The PDK used here is ASAP7 with modified .lib files: the timing, capacitance and power values were changed, while the .lef, .gds and wire RC files are unchanged. All results below are for the modified .lib, and differ from what the original PDK gives.

--- src/rtl/fft_agu.sv ---
// Address generator and sequencer for an in-place radix-2 DIT FFT.
// Issues butterfly read/twiddle addresses stage by stage and delays them for in-place writeback.
module fft_agu #(
  parameter int N_LOG2    = 3,
  parameter int FLUSH_CYC = 3,
  parameter int WB_LAT    = 3
) (
  input  logic              clk,
  input  logic              reset_n,
  input  logic              start,
  input  logic              hold,
  output logic              busy,
  output logic              done,
  output logic              issue_valid,
  output logic [N_LOG2-1:0] addr_a,
  output logic [N_LOG2-1:0] addr_b,
  output logic [N_LOG2-2:0] tw_addr,
  output logic [3:0]        stage,
  output logic              wb_valid,
  output logic [N_LOG2-1:0] wb_addr_a,
  output logic [N_LOG2-1:0] wb_addr_b
);

  localparam int              KW     = N_LOG2 - 1;
  localparam int              DW     = 1 + 2 * N_LOG2;
  localparam logic [KW-1:0]   K_LAST = '1;
  localparam logic [KW-1:0]   K_ONE  = KW'(1);
  localparam logic [N_LOG2-1:0] A_ONE = N_LOG2'(1);
  localparam logic [3:0]      S_LAST = 4'(N_LOG2 - 1);
  localparam logic [3:0]      F_LAST = 4'(FLUSH_CYC - 1);

  typedef enum logic [2:0] {
    S_IDLE  = 3'd0,
    S_RUN   = 3'd1,
    S_FLUSH = 3'd2,
    S_DRAIN = 3'd3,
    S_DONE  = 3'd4
  } state_t;

  state_t              state_q, state_d;
  logic [KW-1:0]       k_q, k_d;
  logic [3:0]          stg_q, stg_d;
  logic [3:0]          cnt_q, cnt_d;
  logic                busy_q, busy_d;
  logic                done_q, done_d;
  logic                iv_q, iv_d;
  logic [N_LOG2-1:0]   a_q, a_d;
  logic [N_LOG2-1:0]   b_q, b_d;
  logic [KW-1:0]       tw_q, tw_d;
  logic [3:0]          stage_q, stage_d;
  logic [DW-1:0]       dly_q [WB_LAT];
  logic [DW-1:0]       dly_d [WB_LAT];

  logic [N_LOG2-1:0]   kx_s, span_s, pos_s, grp_s, a_s, b_s;
  logic [KW-1:0]       tw_s;

  // Butterfly address math for the current (stage, k)
  always_comb begin
    kx_s   = {1'b0, k_q};
    span_s = A_ONE << stg_q;
    pos_s  = kx_s & (span_s - A_ONE);
    grp_s  = kx_s >> stg_q;
    a_s    = (grp_s << (stg_q + 4'd1)) | pos_s;
    b_s    = a_s + span_s;
    tw_s   = pos_s[KW-1:0] << (S_LAST - stg_q);
  end

  // Sequencer next-state and registered-output computation
  always_comb begin
    state_d = state_q;
    k_d     = k_q;
    stg_d   = stg_q;
    cnt_d   = cnt_q;
    busy_d  = busy_q;
    done_d  = 1'b0;
    iv_d    = 1'b0;
    a_d     = a_q;
    b_d     = b_q;
    tw_d    = tw_q;
    stage_d = stage_q;
    case (state_q)
      S_IDLE: begin
        if (start) begin
          state_d = S_RUN;
          k_d     = '0;
          stg_d   = 4'd0;
          cnt_d   = 4'd0;
          busy_d  = 1'b1;
          stage_d = 4'd0;
        end else begin
          state_d = S_IDLE;
        end
      end
      S_RUN: begin
        if (hold) begin
          iv_d = 1'b0;
        end else begin
          iv_d    = 1'b1;
          a_d     = a_s;
          b_d     = b_s;
          tw_d    = tw_s;
          stage_d = stg_q;
          // k stays at its last value through the bubbles; it wraps at the stage change
          if (k_q == K_LAST) begin
            cnt_d   = 4'd0;
            state_d = (stg_q == S_LAST) ? S_DRAIN : S_FLUSH;
          end else begin
            k_d = k_q + K_ONE;
          end
        end
      end
      S_FLUSH: begin
        if (cnt_q == F_LAST) begin
          state_d = S_RUN;
          stg_d   = stg_q + 4'd1;
          k_d     = '0;
          cnt_d   = 4'd0;
        end else begin
          cnt_d = cnt_q + 4'd1;
        end
      end
      S_DRAIN: begin
        if (cnt_q == F_LAST) begin
          state_d = S_DONE;
          cnt_d   = 4'd0;
        end else begin
          cnt_d = cnt_q + 4'd1;
        end
      end
      S_DONE: begin
        done_d  = 1'b1;
        busy_d  = 1'b0;
        state_d = S_IDLE;
        stg_d   = 4'd0;
        k_d     = '0;
      end
      default: begin
        state_d = S_IDLE;
        busy_d  = 1'b0;
      end
    endcase
  end

  // Writeback delay line shifts every cycle; the bfu pipeline has no stall
  always_comb begin
    dly_d[0] = {iv_q, a_q, b_q};
    for (int i = 1; i < WB_LAT; i++) begin
      dly_d[i] = dly_q[i-1];
    end
  end

  // State, counter and output registers
  always_ff @(posedge clk or negedge reset_n) begin
    if (!reset_n) begin
      state_q <= S_IDLE;
      k_q     <= '0;
      stg_q   <= 4'd0;
      cnt_q   <= 4'd0;
      busy_q  <= 1'b0;
      done_q  <= 1'b0;
      iv_q    <= 1'b0;
      a_q     <= '0;
      b_q     <= '0;
      tw_q    <= '0;
      stage_q <= 4'd0;
    end else begin
      state_q <= state_d;
      k_q     <= k_d;
      stg_q   <= stg_d;
      cnt_q   <= cnt_d;
      busy_q  <= busy_d;
      done_q  <= done_d;
      iv_q    <= iv_d;
      a_q     <= a_d;
      b_q     <= b_d;
      tw_q    <= tw_d;
      stage_q <= stage_d;
    end
  end

  // Delay line registers
  always_ff @(posedge clk or negedge reset_n) begin
    if (!reset_n) begin
      for (int i = 0; i < WB_LAT; i++) begin
        dly_q[i] <= '0;
      end
    end else begin
      for (int i = 0; i < WB_LAT; i++) begin
        dly_q[i] <= dly_d[i];
      end
    end
  end

  assign busy        = busy_q;
  assign done        = done_q;
  assign issue_valid = iv_q;
  assign addr_a      = a_q;
  assign addr_b      = b_q;
  assign tw_addr     = tw_q;
  assign stage       = stage_q;
  assign wb_valid    = dly_q[WB_LAT-1][DW-1];
  assign wb_addr_a   = dly_q[WB_LAT-1][2*N_LOG2-1:N_LOG2];
  assign wb_addr_b   = dly_q[WB_LAT-1][N_LOG2-1:0];

endmodule

--- config.mk ---
export PLATFORM = asap7
export DESIGN_NAME = fft_agu
export DESIGN_NICKNAME = d
export VERILOG_FILES = /design/src/rtl/fft_agu.sv
export SDC_FILE = /design/constraint.sdc
export NUM_CORES = 1
export LEC_CHECK = 0
export BUFFER_PORTS_ARGS = -buffer_cell BUFx2_ASAP7_75t_R
export CAP_MARGIN = 20
export CORE_MARGIN = 1
export CORE_UTILIZATION = 54
export CORNER = TC
export CTS_BUF_LIST = BUFx2_ASAP7_75t_R
export CTS_CLUSTER_DIAMETER = 25
export DETAILED_ROUTE_END_ITERATION = 6
export HOLD_SLACK_MARGIN = 8.0
export PLACE_DENSITY_LB_ADDON = 0.12
export RECOVER_POWER = 50
export SLEW_MARGIN = 20
export SYNTH_ARGS = -nofsm -noshare
export SYNTH_HDL_FRONTEND = slang
export SYNTH_SLANG_ARGS = --single-unit
export TC_NLDM_LIB_FILES = /design/modified/asap7sc7p5t_AO_RVT_TT_nldm_211120.lib /design/modified/asap7sc7p5t_INVBUF_RVT_TT_nldm_220122.lib /design/modified/asap7sc7p5t_OA_RVT_TT_nldm_211120.lib /design/modified/asap7sc7p5t_SIMPLE_RVT_TT_nldm_211120.lib /design/modified/asap7sc7p5t_SEQ_RVT_TT_nldm_220123.lib
--- constraint.sdc ---
# times in ps, capacitances in fF
create_clock -name clk -period 795 [get_ports clk]
set_input_delay 198.75 -clock clk [delete_from_list [all_inputs] [get_ports clk]]
set_output_delay 198.75 -clock clk [all_outputs]
set_load 0.5 [all_outputs]
--- asap7_excerpts/config.mk ---
# From asap7/config.mk (excerpt)
# A value set with ?= is a default, which the design's own settings replace.
export DONT_USE_CELLS          = *x1p*_ASAP7* *xp*_ASAP7*
export DONT_USE_CELLS          += SDF* ICG*
export IO_PLACER_H             ?= M4
export IO_PLACER_V             ?= M5
export PLACE_DENSITY ?= 0.60
export MIN_ROUTING_LAYER       ?= M2
export MIN_CLK_ROUTING_LAYER   ?= M4
export MAX_ROUTING_LAYER       ?= M7
--- asap7_excerpts/tech.lef ---
# From asap7/lef/asap7_tech_1x_201209.lef (excerpt)
LAYER M1
  TYPE ROUTING ;
  DIRECTION VERTICAL ;
  PITCH 0.036 ;
  WIDTH 0.018 ;
END M1
LAYER M2
  TYPE ROUTING ;
  DIRECTION HORIZONTAL ;
  WIDTH 0.018 ;
  PITCH 0.045 0.036 ;
END M2
LAYER M3
  TYPE ROUTING ;
  DIRECTION VERTICAL ;
  PITCH 0.036 ;
  WIDTH 0.018 ;
END M3
LAYER M4
  TYPE ROUTING ;
  DIRECTION HORIZONTAL ;
  PITCH 0.048 ;
  WIDTH 0.024 ;
END M4
LAYER M5
  TYPE ROUTING ;
  DIRECTION VERTICAL ;
  PITCH 0.048 ;
  WIDTH 0.024 ;
END M5
LAYER M6
  TYPE ROUTING ;
  DIRECTION HORIZONTAL ;
  PITCH 0.064 ;
  WIDTH 0.032 ;
END M6
LAYER M7
  TYPE ROUTING ;
  DIRECTION VERTICAL ;
  PITCH 0.064 ;
  WIDTH 0.032 ;
  TYPE ROUTING ;
  DIRECTION VERTICAL ;
END M7
# From asap7/lef/asap7sc7p5t_28_R_1x_220121a.lef (excerpt)
SITE asap7sc7p5t
  CLASS CORE ;
  SIZE 0.054 BY 0.270 ;
END asap7sc7p5t
--- asap7_excerpts/setRC.tcl ---
# From asap7/setRC.tcl (excerpt)
# kohm/um and fF/um, for estimates until the routed wires are extracted.
set_layer_rc -layer M2 -resistance 4.62311E-02 -capacitance 1.84542E-01
set_layer_rc -layer M3 -resistance 3.63251E-02 -capacitance 1.53955E-01
set_layer_rc -layer M4 -resistance 2.03083E-02 -capacitance 1.89434E-01
set_layer_rc -layer M5 -resistance 1.93005E-02 -capacitance 1.71593E-01
set_layer_rc -layer M6 -resistance 1.18619E-02 -capacitance 1.76146E-01
set_layer_rc -layer M7 -resistance 1.25311E-02 -capacitance 1.47030E-01
set_wire_rc -signal -resistance 3.23151E-02 -capacitance 1.73323E-01
set_wire_rc -clock -resistance 5.13971E-02 -capacitance 1.44549E-01
--- asap7_excerpts/modified/cells.lib ---
/* modified .lib (not the original values) */
/* Excerpt of the modified library that the flow read. Cells: for some kinds of gate, the type with
   the most instances after synthesis (run 1). Some cells of the worst setup path after layout (run
   1) are included. Some of that path's arcs have their delay table, with only the index points near
   the path's slews and loads. Further tables are examples, with their first few index points only.
   All files have the units and conditions of the first. Other cells, attributes and tables are
   omitted. */
/* /design/modified/asap7sc7p5t_AO_RVT_TT_nldm_211120.lib (modified) */
library (asap7sc7p5t_AO_RVT_TT_nldm_211120) {
  delay_model : table_lookup;
  capacitive_load_unit (1,ff);
  leakage_power_unit : "1pW";
  time_unit : "1ps";
  voltage_unit : "1V";
  nom_voltage : 0.7;
  lu_table_template (delay_template_7x7_x1) {
    variable_1 : input_net_transition;
    variable_2 : total_output_net_capacitance;
  }
  cell (AO21x1_ASAP7_75t_R) {
    area : 0.08748;
    leakage_power () {
      value : 100.706;
    }
    pin (Y) {
      direction : output;
      function : "(A1 * A2) + (B)";
      max_capacitance : 46.08;
      timing () {
        related_pin : "A1";
        timing_sense : positive_unate;
        timing_type : combinational;
        cell_rise (delay_template_7x7_x1) {
          index_1 ("5, 10");
          index_2 ("0.72, 1.44");
          values ( \
            "20.8673, 24.9631", \
            "22.2539, 26.3476" \
          );
        }
      }
    }
    pin (A1) {
      direction : input;
      capacitance : 0.539344;
    }
    pin (A2) {
      direction : input;
      capacitance : 0.552919;
    }
    pin (B) {
      direction : input;
      capacitance : 0.553615;
    }
  }
}
/* /design/modified/asap7sc7p5t_INVBUF_RVT_TT_nldm_220122.lib (modified) */
library (asap7sc7p5t_INVBUF_RVT_TT_nldm_211120) {
  lu_table_template (delay_template_7x7_x1) {
    variable_1 : input_net_transition;
    variable_2 : total_output_net_capacitance;
  }
  power_lut_template (power_template_7x7_x1) {
    variable_1 : input_transition_time;
    variable_2 : total_output_net_capacitance;
  }
  cell (BUFx2_ASAP7_75t_R) {
    area : 0.0729;
    leakage_power () {
      value : 173.261;
    }
    pin (Y) {
      direction : output;
      function : "A";
      max_capacitance : 92.16;
      timing () {
        related_pin : "A";
        timing_sense : positive_unate;
        timing_type : combinational;
        cell_rise (delay_template_7x7_x1) {
          index_1 ("20, 40");
          index_2 ("1.44, 2.88, 5.76");
          values ( \
            "26.2051, 30.1077, 37.2114", \
            "32.6023, 36.6272, 43.805" \
          );
        }
      }
    }
    pin (A) {
      direction : input;
      capacitance : 0.560993;
    }
  }
  cell (INVx1_ASAP7_75t_R) {
    area : 0.04374;
    leakage_power () {
      value : 48.0893;
    }
    pin (Y) {
      direction : output;
      function : "!A";
      max_capacitance : 46.08;
      timing () {
        related_pin : "A";
        timing_sense : negative_unate;
        timing_type : combinational;
        cell_rise (delay_template_7x7_x1) {
          index_1 ("10, 20, 40, 80");
          index_2 ("1.44, 2.88, 5.76");
          values ( \
            "19.3986, 28.9125, 47.9925", \
            "25.4986, 35.3449, 54.204", \
            "34.5667, 47.1543, 66.7364", \
            "46.9659, 64.697, 90.7137" \
          );
        }
      }
      internal_power () {
        related_pin : "A";
        rise_power (power_template_7x7_x1) {
          index_1 ("5, 10, 20");
          index_2 ("0.72, 1.44, 2.88");
          values ( \
            "0.0923978, 0.0948153, 0.0964486", \
            "0.0883401, 0.0906209, 0.0913193", \
            "0.0869174, 0.0883591, 0.0912251" \
          );
        }
      }
    }
    pin (A) {
      direction : input;
      capacitance : 0.68812;
    }
  }
}
/* /design/modified/asap7sc7p5t_OA_RVT_TT_nldm_211120.lib (modified) */
library (asap7sc7p5t_OA_RVT_TT_nldm_211120) {
  lu_table_template (delay_template_7x7_x1) {
    variable_1 : input_net_transition;
    variable_2 : total_output_net_capacitance;
  }
  power_lut_template (power_template_7x7_x1) {
    variable_1 : input_transition_time;
    variable_2 : total_output_net_capacitance;
  }
  cell (OAI21x1_ASAP7_75t_R) {
    area : 0.11664;
    leakage_power () {
      value : 170.904;
    }
    pin (Y) {
      direction : output;
      function : "(!A1 * !A2) + (!B)";
      max_capacitance : 46.08;
      timing () {
        related_pin : "A1";
        timing_sense : negative_unate;
        timing_type : combinational;
        cell_rise (delay_template_7x7_x1) {
          index_1 ("5, 10, 20");
          index_2 ("0.72, 1.44");
          values ( \
            "10.4349, 13.3132", \
            "11.9671, 14.8743", \
            "15.1452, 18.2032" \
          );
        }
      }
      internal_power () {
        related_pin : "B";
        when : "(!A1 * A2)";
        rise_power (power_template_7x7_x1) {
          index_1 ("5, 10, 20");
          index_2 ("0.72, 1.44, 2.88");
          values ( \
            "0.224411, 0.226821, 0.230694", \
            "0.217874, 0.222239, 0.223826", \
            "0.215033, 0.216309, 0.221342" \
          );
        }
      }
    }
    pin (A1) {
      direction : input;
      capacitance : 1.03453;
    }
    pin (A2) {
      direction : input;
      capacitance : 0.885822;
    }
    pin (B) {
      direction : input;
      capacitance : 1.16314;
    }
  }
}
/* /design/modified/asap7sc7p5t_SIMPLE_RVT_TT_nldm_211120.lib (modified) */
library (asap7sc7p5t_SIMPLE_RVT_TT_nldm_211120) {
  lu_table_template (delay_template_7x7_x1) {
    variable_1 : input_net_transition;
    variable_2 : total_output_net_capacitance;
  }
  cell (AND3x1_ASAP7_75t_R) {
    area : 0.08748;
    leakage_power () {
      value : 77.5852;
    }
    pin (Y) {
      direction : output;
      function : "(A * B * C)";
      max_capacitance : 46.08;
      timing () {
        related_pin : "A";
        timing_sense : positive_unate;
        timing_type : combinational;
        cell_rise (delay_template_7x7_x1) {
          index_1 ("5, 10, 20");
          index_2 ("0.72, 1.44, 2.88");
          values ( \
            "23.4364, 27.4836, 34.405", \
            "24.8229, 28.9207, 35.7626", \
            "27.8897, 31.8696, 38.7789" \
          );
        }
      }
    }
    pin (A) {
      direction : input;
      capacitance : 0.760784;
    }
    pin (B) {
      direction : input;
      capacitance : 0.713389;
    }
    pin (C) {
      direction : input;
      capacitance : 0.712454;
    }
  }
  cell (NAND2x1_ASAP7_75t_R) {
    area : 0.08748;
    leakage_power () {
      value : 65.6896;
    }
    pin (Y) {
      direction : output;
      function : "(!A) + (!B)";
      max_capacitance : 46.08;
      timing () {
        related_pin : "A";
        timing_sense : negative_unate;
        timing_type : combinational;
        cell_rise (delay_template_7x7_x1) {
          index_1 ("5, 10, 20");
          index_2 ("0.72, 1.44");
          values ( \
            "12.7638, 16.4098", \
            "14.8738, 18.6394", \
            "19.3734, 23.068" \
          );
        }
      }
    }
    pin (A) {
      direction : input;
      capacitance : 1.00999;
    }
    pin (B) {
      direction : input;
      capacitance : 1.01014;
    }
  }
  cell (NOR2x1_ASAP7_75t_R) {
    area : 0.08748;
    leakage_power () {
      value : 64.009;
    }
    pin (Y) {
      direction : output;
      function : "(!A * !B)";
      max_capacitance : 46.08;
      timing () {
        related_pin : "A";
        timing_sense : negative_unate;
        timing_type : combinational;
        cell_rise (delay_template_7x7_x1) {
          index_1 ("5, 10");
          index_2 ("0.72, 1.44, 2.88");
          values ( \
            "9.02126, 11.7484, 17.1208", \
            "10.4828, 13.2314, 18.6318" \
          );
        }
      }
    }
    pin (A) {
      direction : input;
      capacitance : 1.36185;
    }
    pin (B) {
      direction : input;
      capacitance : 1.38336;
    }
  }
  cell (OR3x1_ASAP7_75t_R) {
    area : 0.08748;
    leakage_power () {
      value : 82.9807;
    }
    pin (Y) {
      direction : output;
      function : "(A) + (B) + (C)";
      max_capacitance : 46.08;
      timing () {
        related_pin : "A";
        timing_sense : positive_unate;
        timing_type : combinational;
        cell_rise (delay_template_7x7_x1) {
          index_1 ("5, 10, 20");
          index_2 ("0.72, 1.44, 2.88");
          values ( \
            "13.0386, 16.0377, 21.7371", \
            "14.6808, 17.6742, 23.3826", \
            "17.4983, 20.499, 26.2136" \
          );
        }
      }
    }
    pin (A) {
      direction : input;
      capacitance : 0.561934;
    }
    pin (B) {
      direction : input;
      capacitance : 0.525409;
    }
    pin (C) {
      direction : input;
      capacitance : 0.525681;
    }
  }
  cell (TIEHIx1_ASAP7_75t_R) {
    area : 0.04374;
    leakage_power () {
      value : 0.815455;
    }
    pin (H) {
      direction : output;
      function : "1";
    }
  }
}
/* /design/modified/asap7sc7p5t_SEQ_RVT_TT_nldm_220123.lib (modified) */
library (asap7sc7p5t_SEQ_RVT_TT_nldm_220123) {
  lu_table_template (delay_template_7x7) {
    variable_1 : input_net_transition;
    variable_2 : total_output_net_capacitance;
  }
  power_lut_template (passive_power_template_7x1) {
    variable_1 : input_transition_time;
  }
  cell (DFFASRHQNx1_ASAP7_75t_R) {
    area : 0.37908;
    leakage_power () {
      value : 282.784;
    }
    pin (QN) {
      direction : output;
      function : "IQN";
      max_capacitance : 46.08;
      timing () {
        related_pin : "CLK";
        timing_sense : non_unate;
        timing_type : rising_edge;
        cell_fall (delay_template_7x7) {
          index_1 ("20, 40, 80");
          index_2 ("1.44, 2.88");
          values ( \
            "73.3316, 83.8752", \
            "79.903, 90.4497", \
            "89.4361, 99.9859" \
          );
        }
      }
    }
    pin (CLK) {
      direction : input;
      capacitance : 0.513818;
      internal_power () {
        when : "(!D * !RESETN * !SETN * !QN)";
        rise_power (passive_power_template_7x1) {
          index_1 ("5, 10");
          values ( \
            "0.256333, 0.253544" \
          );
        }
      }
    }
    pin (D) {
      direction : input;
      capacitance : 0.623464;
    }
    pin (RESETN) {
      direction : input;
      capacitance : 0.821167;
    }
    pin (SETN) {
      direction : input;
      capacitance : 1.19819;
    }
    ff (IQN,IQNN) {
      clear : "!SETN";
      clocked_on : "CLK";
      next_state : "!D";
      preset : "!RESETN";
    }
  }
}
Results with the modified .lib:
## Word-level counts from Yosys, hierarchy flattened

Cells that the tools add are included.

| operators by class | value |
|---|---|
| shift-type cells | 4 |
| bitwise gates (word level) | 4 |
| $add $sub $neg | 6 |
| eq/ne operators | 13 |
| reductions and logical operators | 14 |
| multiplexer cells | 26 |

Operators with widths:

| cell | count |
|---|---|
| $mux W4 | 6 |
| $pmux W4 S3 | 2 |
| $mux W3 | 4 |
| $ne A2 B2 Y1 const B | 6 |
| $pmux W3 S4 | 1 |
| $add A4 B1 Y4 const B | 2 |
| $eq A4 B2 Y1 const B | 2 |
| $mux W2 | 4 |
| $pmux W2 S4 | 1 |
| $pmux W4 S2 | 1 |
| $reduce_and A4 Y1 | 2 |
| $eq A3 B2 Y1 const B | 2 |
| $mux W1 | 6 |
| $reduce_and A3 Y1 | 2 |
| $reduce_bool A3 Y1 | 2 |
| $reduce_and A5 Y1 | 1 |
| $reduce_and A2 Y1 | 2 |
| $reduce_bool A4 Y1 | 1 |
| $shl A1 B4 Y3 const A | 1 |
| $shl A2 B4 Y2 | 1 |
| $shl A3 B4 Y3 | 1 |
| $shr A2 B4 Y3 | 1 |
| $sub A2 B4 Y4 const A | 1 |
| $add A3 B3 Y3 | 1 |
| other kinds (13) | 14 |

| storage, ports and cells | value |
|---|---|
| register bits | 49 |
| logic and storage cells | 81 |

## Depth between registers and ports, before layout

Gate-level depths: netlist (run 1).

| logic depth | value |
|---|---|
| word-level depth | 5 |
| gate-level depth with buffers | 6 |

## Worst setup path before layout (run 1)

OpenSTA, ideal clock, no wires.

| timing | value |
|---|---|
| kind | input-to-reg |
| start point | input port hold |
| end point | register tw_q[0] (netlist: tw_addr[0]) |
| slack | 434.4 ps |
| data required time | 761.8 ps |
| arrival time | 327.4 ps |
| cell stages on the path | 4 |
| path buffers | 1 |
| cells stage by stage | OR3x2 BUFx2 OR3x1 OAI21x1 |

| on the way | value |
|---|---|
| word-level cells in the longest chain between the ends | 2 |

RTL lines:

| item | RTL line | text |
|---|---|---|
| start: declaration | 11 | `input logic hold,` |
| $not A1 Y1 (no line) | n/a |  |
| $reduce_and A2 Y1 (no line) | n/a |  |
| end signal: assignment | 176 | `tw_q <= tw_d;` |
| end: declaration | 49 | `logic [KW-1:0] tw_q, tw_d;` |

No other way between the ends.
A chain may end at the register's enable or synchronous reset.

## Final worst setup path (run 1)

| timing | value |
|---|---|
| start point | register b_q[1] (netlist: addr_b[1]) |
| end point | output port addr_b[1] |

RTL lines:

| item | RTL line | text |
|---|---|---|
| start: declaration | 48 | `logic [N_LOG2-1:0] b_q, b_d;` |
| start signal: assignment | 163 | `b_q <= '0;` |
| start signal: assignment | 175 | `b_q <= b_d;` |
| end: declaration | 16 | `output logic [N_LOG2-1:0] addr_b,` |

No word-level cell between the ends.

## The excerpt's cells in the synthesized netlist (run 1)

Instances and area:

| library cell | count | area of all instances (um^2) |
|---|---|---|
| DFFASRHQNx1 | 49 | 18.575 |
| INVx1 | 49 | 2.143 |
| BUFx2 | 10 | 0.729 |
| AND3x1 | 9 | 0.787 |
| OAI21x1 | 8 | 0.933 |
| OR3x1 | 8 | 0.700 |
| NAND2x1 | 7 | 0.612 |
| AO21x1 | 6 | 0.525 |
| NOR2x1 | 5 | 0.437 |
| TIEHIx1 | 1 | 0.044 |
| types not in the excerpt (24) | 63 | 7.654 |
| total | 215 | 33.140 |

## Cell delays on the worst setup path of the routed design (run 1)

Loads are pin plus wire capacitance. Wire resistance can move a delay away from a plain table lookup.

| start of the path | value |
|---|---|
| kind | reg-to-output |
| clock arrival at the launching flip-flop | 70.9 ps |

Arc by arc:

| library cell | arc | edge in and out | input wire delay (ps) | input transition (ps) | fanout | load capacitance (fF) | cell delay (ps) |
|---|---|---|---|---|---|---|---|
| DFFASRHQNx1 | CLK to QN | rise to fall | 0.0 | 59.7 | 2 | 2.07 | 89.1 |
| INVx1 | A to Y | fall to rise | 0.1 | 38.3 | 2 | 1.52 | 34.5 |
| BUFx2 | A to Y | rise to rise | 0.1 | 39.3 | 1 | 0.61 | 30.0 |

| at the end point | value |
|---|---|
| arrival time | 224.8 ps |
| data required time | 596.2 ps |
| slack | 371.4 ps |

Results with the modified .lib:
==> impl_metrics.csv, run 1 <==
group,metric,value,unit
outcome,status,"completed",
drt,drt-vias-per-instance,5.94,
clock_network,postCtsSetupRepairBufs,0,
worst_setup_path,crit_fanout,2,
yosys,syn_inst,215,
pwr,vdd_ir_drop_max,1.72,mV
yosys,yosys-top-cells-count,"DFFASRHQNx1, INVx1, BUFx2, AND3x1",
yosys,async_reset_ff_share,100,%
die,coreArea,58.8,um2
worst_setup_path,worstPathRequired,596,ps
timing,slew_headroom,15.7,%
pwr,totalPowerFinal,0.263,mW
timing,setup-tns-final,0,ps
grt,grt_remaining_overflow,0,
timing,fin_ws,371,ps
yosys,yosysSeqAreaShare,56.0,%
pwr,powerDensity,6940,nW/um2
finish,multiInputGateArea,10.7,um2
die,io_pins,26,
finish,final_cells,336,
drt,drt_wl_total,504,um
yosys,synth_top_area_share,56.0,%
timing,hold_viol,0,
finish,regArea,18.6,um2
clock_network,path_clk_slew,60,ps
clock_network,clock-sinks,49,
yosys,netlist_area,33.1,um2
die,rows,28,
place,port-buffer-count,25,
clock_network,cts_resized,0,
drt,post-route-drc-count,0,
place,dp_slack,366,ps
worst_setup_path,critPathKind,"register to output pin",
place,place_hpwl,369,um
finish,synthToLayoutAreaGrowth,14.5,%
yosys,synth_largest_area_cell,"DFFASRHQNx1",
finish,antenna_cells,0,
drt,drtIter0Drc,33,
timing,setup_violations,0,
die,die_h,9.83,um
yosys,avgSynthCellArea,0.154,um2
worst_setup_path,endpoint_kind,"output pin",
timing,finalCritPeriodShare,53.3,%
timing,period_needed,424,ps
finish,nets,283,
clock_network,insertion_delay,72,ps
grt,grt.m4_usage,2.25,%
drt,wire_per_inst,1.50,um
finish,final_layout_size_suffix_gt1_share,22.9,%
timing,worstMarginPinSlew,270,ps
yosys,yosys_warnings,1,
grt,m2_usage,14.2,%
clock_network,cts_tree,"done",
die,start_util,56.4,%
yosys,synth_seq_cells,49,
grt,use_m3,14.3,%
flow_run,cap_violations,0,
pwr,p_leak,22.2,nW
drt,antenna_left,0,
grt,grt_use_total,6.72,%
timing,skew,7.97,ps
grt,grt_pass1_vias,1932,
die,die_w,9.83,um
worst_hold_path,hp-class,"register to register",
clock_network,cts_buffers,5,
place,place_inst,328,
place,gp_congestion,0.524,
clock_network,cts_buffer_depth,2,
place,dpl_cell_area,37.3,um2
grt,grt_max_degree,50,
worst_setup_path,cp.arrival,225,ps
grt,globalRoute.busiestLayer,"M3",
drt,dr_total_vias,1995,
finish,fin_area,37.9,um2
die,die-area,96.7,um2
timing,drv_slew,0,
finish,nFillCells,315,
drt,dr.pass1.iters,3,
grt,grt_pass1_wl,852,um
timing,rsz0062_at_grt,"no",
clock_network,cts_root_buf,"BUFx2",
clock_network,ctsHtreeMaxLevel,2,
timing,fmax,2.36,GHz
yosys,synthTopCellsByArea,"DFFASRHQNx1, INVx1, OAI21x1, OAI22x1, AND3x1",
yosys,ys_types,34,
worst_setup_path,start_kind,"register",
yosys,synthFlopType,"DFFASRHQNx1",
clock_network,postCtsHoldBufs,0,
## final timing paths
check,startpoint,slack [ps],endpoint,depth (start not counted)
setup / recovery,addr_b[1],371,addr_b[1],2
hold / removal,dly_d[8],53,dly_d[1],1
setup reg to reg,state_q[2],394,addr_b[1],5
hold reg to reg,dly_d[8],53,dly_d[1],1
max in group asynchronous,reset_n,548,dly_d[8],2
min in group asynchronous,reset_n,185,dly_d[12],2
## registers in the layout, summed over array words and instances, names as in the netlist
| name | count |
|---|---|
| addr_a | 3 |
| issue_valid | 1 |
| cnt_q | 4 |
| stage | 4 |
| addr_b | 3 |
| done | 1 |
| wb_valid | 1 |
| stg_q | 4 |
| k_q | 2 |
| wb_addr_a | 3 |
| wb_addr_b | 3 |
| busy | 1 |
| tw_addr | 2 |
| state_q | 3 |
| dly_d | 14 |
## metal layers
metal	up-vias	wire, um
M4	19	38
M1	763	-
M6	0	0
M5	0	12
M3	82	268
M2	1131	184
M7	-	0
## cell families (layout without fill, tap and decap cells)
logic type,count (synthesis),in the layout,share of synthesized area (%)
AOI/OAI and AO/OA,44,44,17.1
other,1,49,0.132
DFF,49,49,56.0
buffers and inverters,69,86,11.4
and+or+nand+nor,52,52,15.3
## per-stage QoR
step                      util, %  hold slack (ps)
final                        64.5             53.2
after global routing         64.5             57.0
after CTS                    64.6             55.5
after detailed placement     63.5             62.2
after global placement       63.5             61.4
after floorplan                 -             61.4
## cell type report
| cell class | count | share of cell area (%) |
|---|---|---|
| multi-input cells | 96 | 28.3 |
| tie cells | 49 | 5.65 |
| flip-flops and latches | 49 | 49.0 |
| well taps | 56 | 4.30 |
| repair buffers | 26 | 5.00 |
| clock buffers | 5 | 0.961 |
| inverters | 52 | 6.11 |
| clock inverters | 3 | 0.692 |
## power breakdown
part	total [mW]	switching [mW]	internal [mW]	leakage (nW)
Sequential	0.132	0.0297	0.102	8.17
Clock	0.0326	0.0263	0.00625	0.722
Combinational	0.0987	0.0561	0.0425	13.3
Total	0.263	0.112	0.151	22.2
## cells in the final DEF (no fill, tap or decap), drive strengths merged, types with 6 or more instances in the layout
cell type,instances
OAI21,8
NAND2,7
AND2,9
DFFASRHQN,49
AND3,9
INV,55
BUF,31
OR3,9
TIEHI,49
OAI22,6
AO21,6
## critical path, stage by stage (launching register included)
cell         delay, ps
DFFASRHQNx1         89
INVx1               34
BUFx2               30
Power figures use the tool's default switching activity.
==> inputs of run 2 (changes only) <==
clock period = 430 ps   (was 795 ps; I/O delays follow)
Results with the modified .lib:
==> impl_metrics.csv, run 2 (synthesis gave the netlist of run 1 again) <==
group,metric,value,unit
outcome,status,"completed",
worst_setup_path,reg2reg_from,"state_q[1]",
pwr,switching_share,42.3,%
timing,worstMarginPinSlew,279,ps
grt,grt_remaining_overflow,0,
place,dp_slack,82.3,ps
drt,dr.pass1.iters,3,
finish,synthToLayoutAreaGrowth,15.1,%
clock_network,postCtsHoldBufs,0,
drt,antenna_left,0,
clock_network,cts_root_buf,"BUFx2",
finish,final_layout_size_suffix_gt1_share,23.7,%
clock_network,ctsHtreeMaxLevel,2,
pwr,powerDensity,12700,nW/um2
worst_hold_path,hp-start,"dly_d[7]",
clock_network,cts_buffers,5,
finish,utilization,64.9,%
clock_network,clock-sinks,49,
worst_hold_path,holdPathStages,1,
die,io_pins,26,
die,die_h,9.83,um
drt,post-route-drc-count,0,
worst_setup_path,crit_slowest_cell,"DFFASRHQNx1",
worst_setup_path,cp_cell_sequence,"NAND2x1 -> OR3x2 -> INVx2 -> OA211x2 -> AOI22x1",
die,rows,28,
clock_network,path_clk_slew,54,ps
timing,fin_ws,70.2,ps
worst_setup_path,worstPathRequired,476,ps
finish,largest_reg_flops,14,
worst_setup_path,cp.arrival,406,ps
grt,grt_use_total,6.60,%
clock_network,cts_buffer_depth,2,
grt,grt_pass1_vias,1908,
die,die_w,9.83,um
worst_setup_path,start_kind,"register",
timing,slew_headroom,12.8,%
place,port-buffer-count,25,
pwr,vdd_ir_drop_max,2.26,mV
clock_network,cts_tree,"done",
finish,nets,286,
timing,rsz0062_at_grt,"no",
finish,most-common-layout-cells,"INVx1, DFFASRHQNx1, TIEHIx1, BUFx2, AND3x1",
worst_setup_path,crit_fanout,13,
drt,drtIter0Drc,35,
die,coreArea,58.8,um2
pwr,seq_power_share,49.1,%
die,die-area,96.7,um2
worst_hold_path,hp-class,"register to register",
timing,period_needed,360,ps
pwr,clkPwrFrac,11.4,%
die,start_util,56.4,%
pwr,intPower,0.280,mW
pwr,switchingPower,0.206,mW
timing,setup-tns-final,0,ps
worst_setup_path,reg2reg_slack,70,ps
clock_network,insertion_delay,70,ps
timing,finalCritPeriodShare,83.7,%
pwr,power_frac_comb,39.5,%
grt,grt_max_degree,50,
timing,skew,8.13,ps
timing,fmax,2.78,GHz
worst_setup_path,reg2regPathDepth,5,
drt,dr_total_vias,1985,
grt,grt_pass1_wl,833,um
worst_setup_path,critPathKind,"register to register",
timing,setup_violations,0,
clock_network,postCtsSetupRepairBufs,0,
timing,hold_viol,0,
place,place_hpwl,380,um
clock_network,cts_resized,0,
place,gp_congestion,0.521,
drt,drt_wl_total,495,um
worst_setup_path,r2r-end,"addr_b[1]",
worst_setup_path,endpoint_kind,"register",
flow_run,cap_violations,0,
drt,wl_m3,265,um
drt,routed-wl-m4,36,um
drt,wirelength_m2,179,um
pwr,p_leak,22.6,nW
worst_hold_path,hold_end,"dly_d[0]",
worst_setup_path,critPathMaxStageDelay,113,ps
drt,wire_per_inst,1.46,um
finish,nFillCells,327,
timing,drv_slew,0,
drt,drt-vias-per-instance,5.86,
finish,antenna_cells,0,
run 2: changes by cell type in the layout (fill, tap and decap cells not counted):
cell | previous run | this run
BUFx3 | 0 | 3
INVx2 | 4 | 5
INVx6 | 1 | 0
run 2: power by group through the flow:
stage / sequential, mW / combinational [mW] / clock, mW
floorplan: 0.222 / 0.182 / 0
global placement: 0.243 / 0.190 / 0
detailed placement: 0.244 / 0.193 / 0
CTS: 0.239 / 0.194 / 0.0570
global route: 0.242 / 0.204 / 0.0601
finish: 0.238 / 0.192 / 0.0553
run 2: stage by stage:
stage                     cell area [um2]  cells  power, mW  hold WS [ps]
final                                38.1    339      0.486          56.6
after global routing                 38.1    339      0.507          61.0
after CTS                            38.2    339      0.489          56.9
after detailed placement             37.6    331      0.437          62.5
after global placement               37.6    331      0.433          61.4
after floorplan                      35.2    263      0.404          61.4
run 2: critical path: cells and delay by family, from the launching register on:
kind                   cells  cell delay, ps
AO/OA/AOI/OAI              2              80
AND/OR/NAND/NOR            2              91
buffers and inverters      1              52
flip-flops                 1             113
run 2: layout make-up:
class | count | area [um2] | area share, %
Timing Repair Buffer | 29 | 2.16 | 5.66
Clock buffer | 5 | 0.365 | 0.956
Tie cell | 49 | 2.14 | 5.62
Clock inverter | 3 | 0.204 | 0.535
Tap cell | 56 | 1.63 | 4.28
Sequential cell | 49 | 18.6 | 48.7
Multi-Input combinational cell | 96 | 10.7 | 28.2
Inverter | 52 | 2.32 | 6.08
run 2: worst max-delay path by stage:
stage	from	end	depth (start not counted)
6_report	state_q[1]	addr_b[1]	5
5_1_grt	state_q[1]	addr_b[1]	5
4_1_cts	state_q[1]	addr_b[1]	5
3_5_place_dp	state_q[1]	addr_a[1]	5
3_3_place_gp	state_q[1]	addr_b[1]	5
2_1_floorplan	state_q[1]	k_q[1]	4
run 2: metal layers:
metal  share of wire (%)  GRT usage (%)
M2                    36           13.8
M3                    54           14.2
M6                     0              0
M4                   7.3           2.08
M5                   2.8           2.12
M7                     0              0
==> inputs of run 3 (changes only) <==
ABC_AREA = 1   (was not set)
clock period = 310 ps   (was 430 ps; I/O delays follow)
Results with the modified .lib:
==> impl_metrics.csv, run 3 <==
group,metric,value,unit
grt,grt_use_total,6.45,%
yosys,yosys-top-cells-count,"DFFASRHQNx1, INVx1, OR3x1, OAI21x1, NOR2x1",
timing,finalCritPeriodShare,96.4,%
yosys,synthTopCellsByArea,"DFFASRHQNx1, INVx1, OAI21x1, OR3x1, NOR2x1",
timing,skew,8.05,ps
pwr,switchingPower,0.332,mW
pwr,intPower,0.416,mW
yosys,async_reset_ff_share,100,%
yosys,synth_top_area_share,56.4,%
yosys,ys_types,33,
pwr,switching_share,44.4,%
finish,utilization,67.5,%
clock_network,cts_root_buf,"BUFx2",
grt,grt_pass1_wl,814,um
worst_setup_path,endpoint_kind,"output pin",
place,gp_congestion,0.504,
timing,fmax,3.35,GHz
clock_network,cts_buffer_depth,2,
timing,worstMarginPinSlew,291,ps
worst_setup_path,reg2reg_slack,12,ps
drt,drtIter0Drc,34,
place,dp_slack,6.50,ps
pwr,vdd_ir_drop_max,4.64,mV
drt,drt-vias-per-instance,5.55,
pwr,seq_power_share,41.7,%
pwr,powerDensity,18800,nW/um2
outcome,status,"completed",
yosys,synth_largest_area_cell,"DFFASRHQNx1",
die,io_pins,26,
timing,slew_headroom,9.08,%
die,rows,28,
finish,largest_reg_flops,14,
timing,period_needed,299,ps
yosys,yosysSeqAreaShare,56.4,%
clock_network,cts_tree,"done",
place,place_inst,346,
clock_network,ctsHtreeMaxLevel,2,
die,die_h,9.81,um
grt,grt_max_degree,50,
worst_setup_path,worstPathRequired,233,ps
worst_hold_path,hp-class,"input pin to register",
place,port-buffer-count,25,
timing,rsz0062_at_grt,"no",
drt,dr.pass1.iters,3,
drt,wire_per_inst,1.34,um
finish,most-common-layout-cells,"INVx1, DFFASRHQNx1, TIEHIx1, BUFx2",
yosys,avgSynthCellArea,0.153,um2
clock_network,cts_buffers,5,
timing,setup-tns-final,0,ps
yosys,netlist_area,32.9,um2
finish,final_layout_size_suffix_gt1_share,28.8,%
yosys,yosys_warnings,1,
yosys,synthFlopType,"DFFASRHQNx1",
die,coreArea,58.8,um2
clock_network,path_clk_slew,60,ps
finish,final_cells,358,
worst_setup_path,crit_fanout,2,
worst_setup_path,start_kind,"register",
clock_network,clock-sinks,49,
grt,grt_remaining_overflow,0,
die,die-area,96.2,um2
die,die_w,9.81,um
yosys,synth_seq_cells,49,
timing,setup_violations,0,
drt,post-route-drc-count,0,
finish,synthToLayoutAreaGrowth,20.5,%
pwr,clkPwrFrac,11.2,%
drt,dr_total_vias,1986,
worst_setup_path,cp.arrival,221,ps
die,start_util,56.0,%
pwr,p_leak,25.8,nW
grt,grt_pass1_vias,1842,
pwr,totalPowerFinal,0.747,mW
finish,antenna_cells,0,
clock_network,insertion_delay,71,ps
place,place_hpwl,373,um
pwr,power_frac_comb,47.1,%
drt,antenna_left,0,
yosys,syn_inst,215,
worst_setup_path,critPathKind,"register to output pin",
finish,nets,305,
flow_run,cap_violations,0,
timing,drv_slew,0,
timing,hold_viol,0,
drt,drt_wl_total,480,um
timing,fin_ws,11.2,ps
[run 3: cell count changes in the layout (fill, tap and decap cells not counted), moves of 5 or more]
cell     change
AND3x1       -7
OR4x1        -5
OAI21x1      +5
NOR2x1       +7
OAI22x1      -5
OR3x1        +5
BUFx3       +10
[run 3: logic make-up after synthesis]
family | Yosys count | share of synthesized area, %
xor gates and xnor gates | 2 | 0.974
DFF | 49 | 56.4
and+or+nand+nor | 58 | 17.6
AOI/OAI and AO/OA | 40 | 14.2
other | 1 | 0.133
buffers and inverters | 65 | 10.7
[run 3: path summary, 6_finish.rpt]
check	startpoint	cells past startpoint	end
worst min register to register	dly_d[12]	1	dly_d[5]
max in group asynchronous	reset_n	2	dly_d[0]
min in group asynchronous	reset_n	2	stg_q[3]
worst min-delay path	hold	3	k_q[0]
worst max register to register	state_q[0]	5	addr_a[0]
worst max-delay path	addr_b[1]	2	addr_b[1]
[run 3: metal layers]
layer	track usage (%)	vias to the layer above	routed length [um]
M3	13.4	85	250
M2	14.5	1106	186
M5	1.92	0	12
M6	0	0	0
M7	0	-	0
M4	1.63	18	30
M1	-	777	-
[run 3: what timing repair did]
action,CTS,global route
resized for setup,0,1
endpoints found under the setup margin,0,13
hold buffers,0,0
setup buffers,0,4
[run 3: final cells by class]
class,instances,area (um2)
timing repair buffer,41,3.32
tie,49,2.14
inverter,55,2.57
tap,56,1.63
sequential,49,18.6
clock buffer,5,0.365
clock inverter,3,0.262
multi-input combinational,100,10.8
fill,330,19.1
[run 3: stage by stage]
step | instance area, um2 | hold slack (ps)
5_1_grt | 39.7 | 26.4
2_1_floorplan | 35.0 | 53.0
4_1_cts | 39.3 | 18.2
6_report | 39.7 | 28.5
3_5_place_dp | 38.7 | 62.5
3_3_place_gp | 38.7 | 61.4
[run 3: worst max-delay path, cell delays in order, from the launching register on]
cell and delay [ps]:
DFFASRHQNx1 86, INVx1 34, BUFx2 30
[run 3: power groups by stage]
stage / clock (mW) / combinational [mW] / sequential, mW
finish: 0.0838 / 0.352 / 0.311
global route: 0.0893 / 0.374 / 0.316
CTS: 0.0852 / 0.345 / 0.314
detailed placement: 0 / 0.344 / 0.321
global placement: 0 / 0.341 / 0.319
floorplan: 0 / 0.286 / 0.315
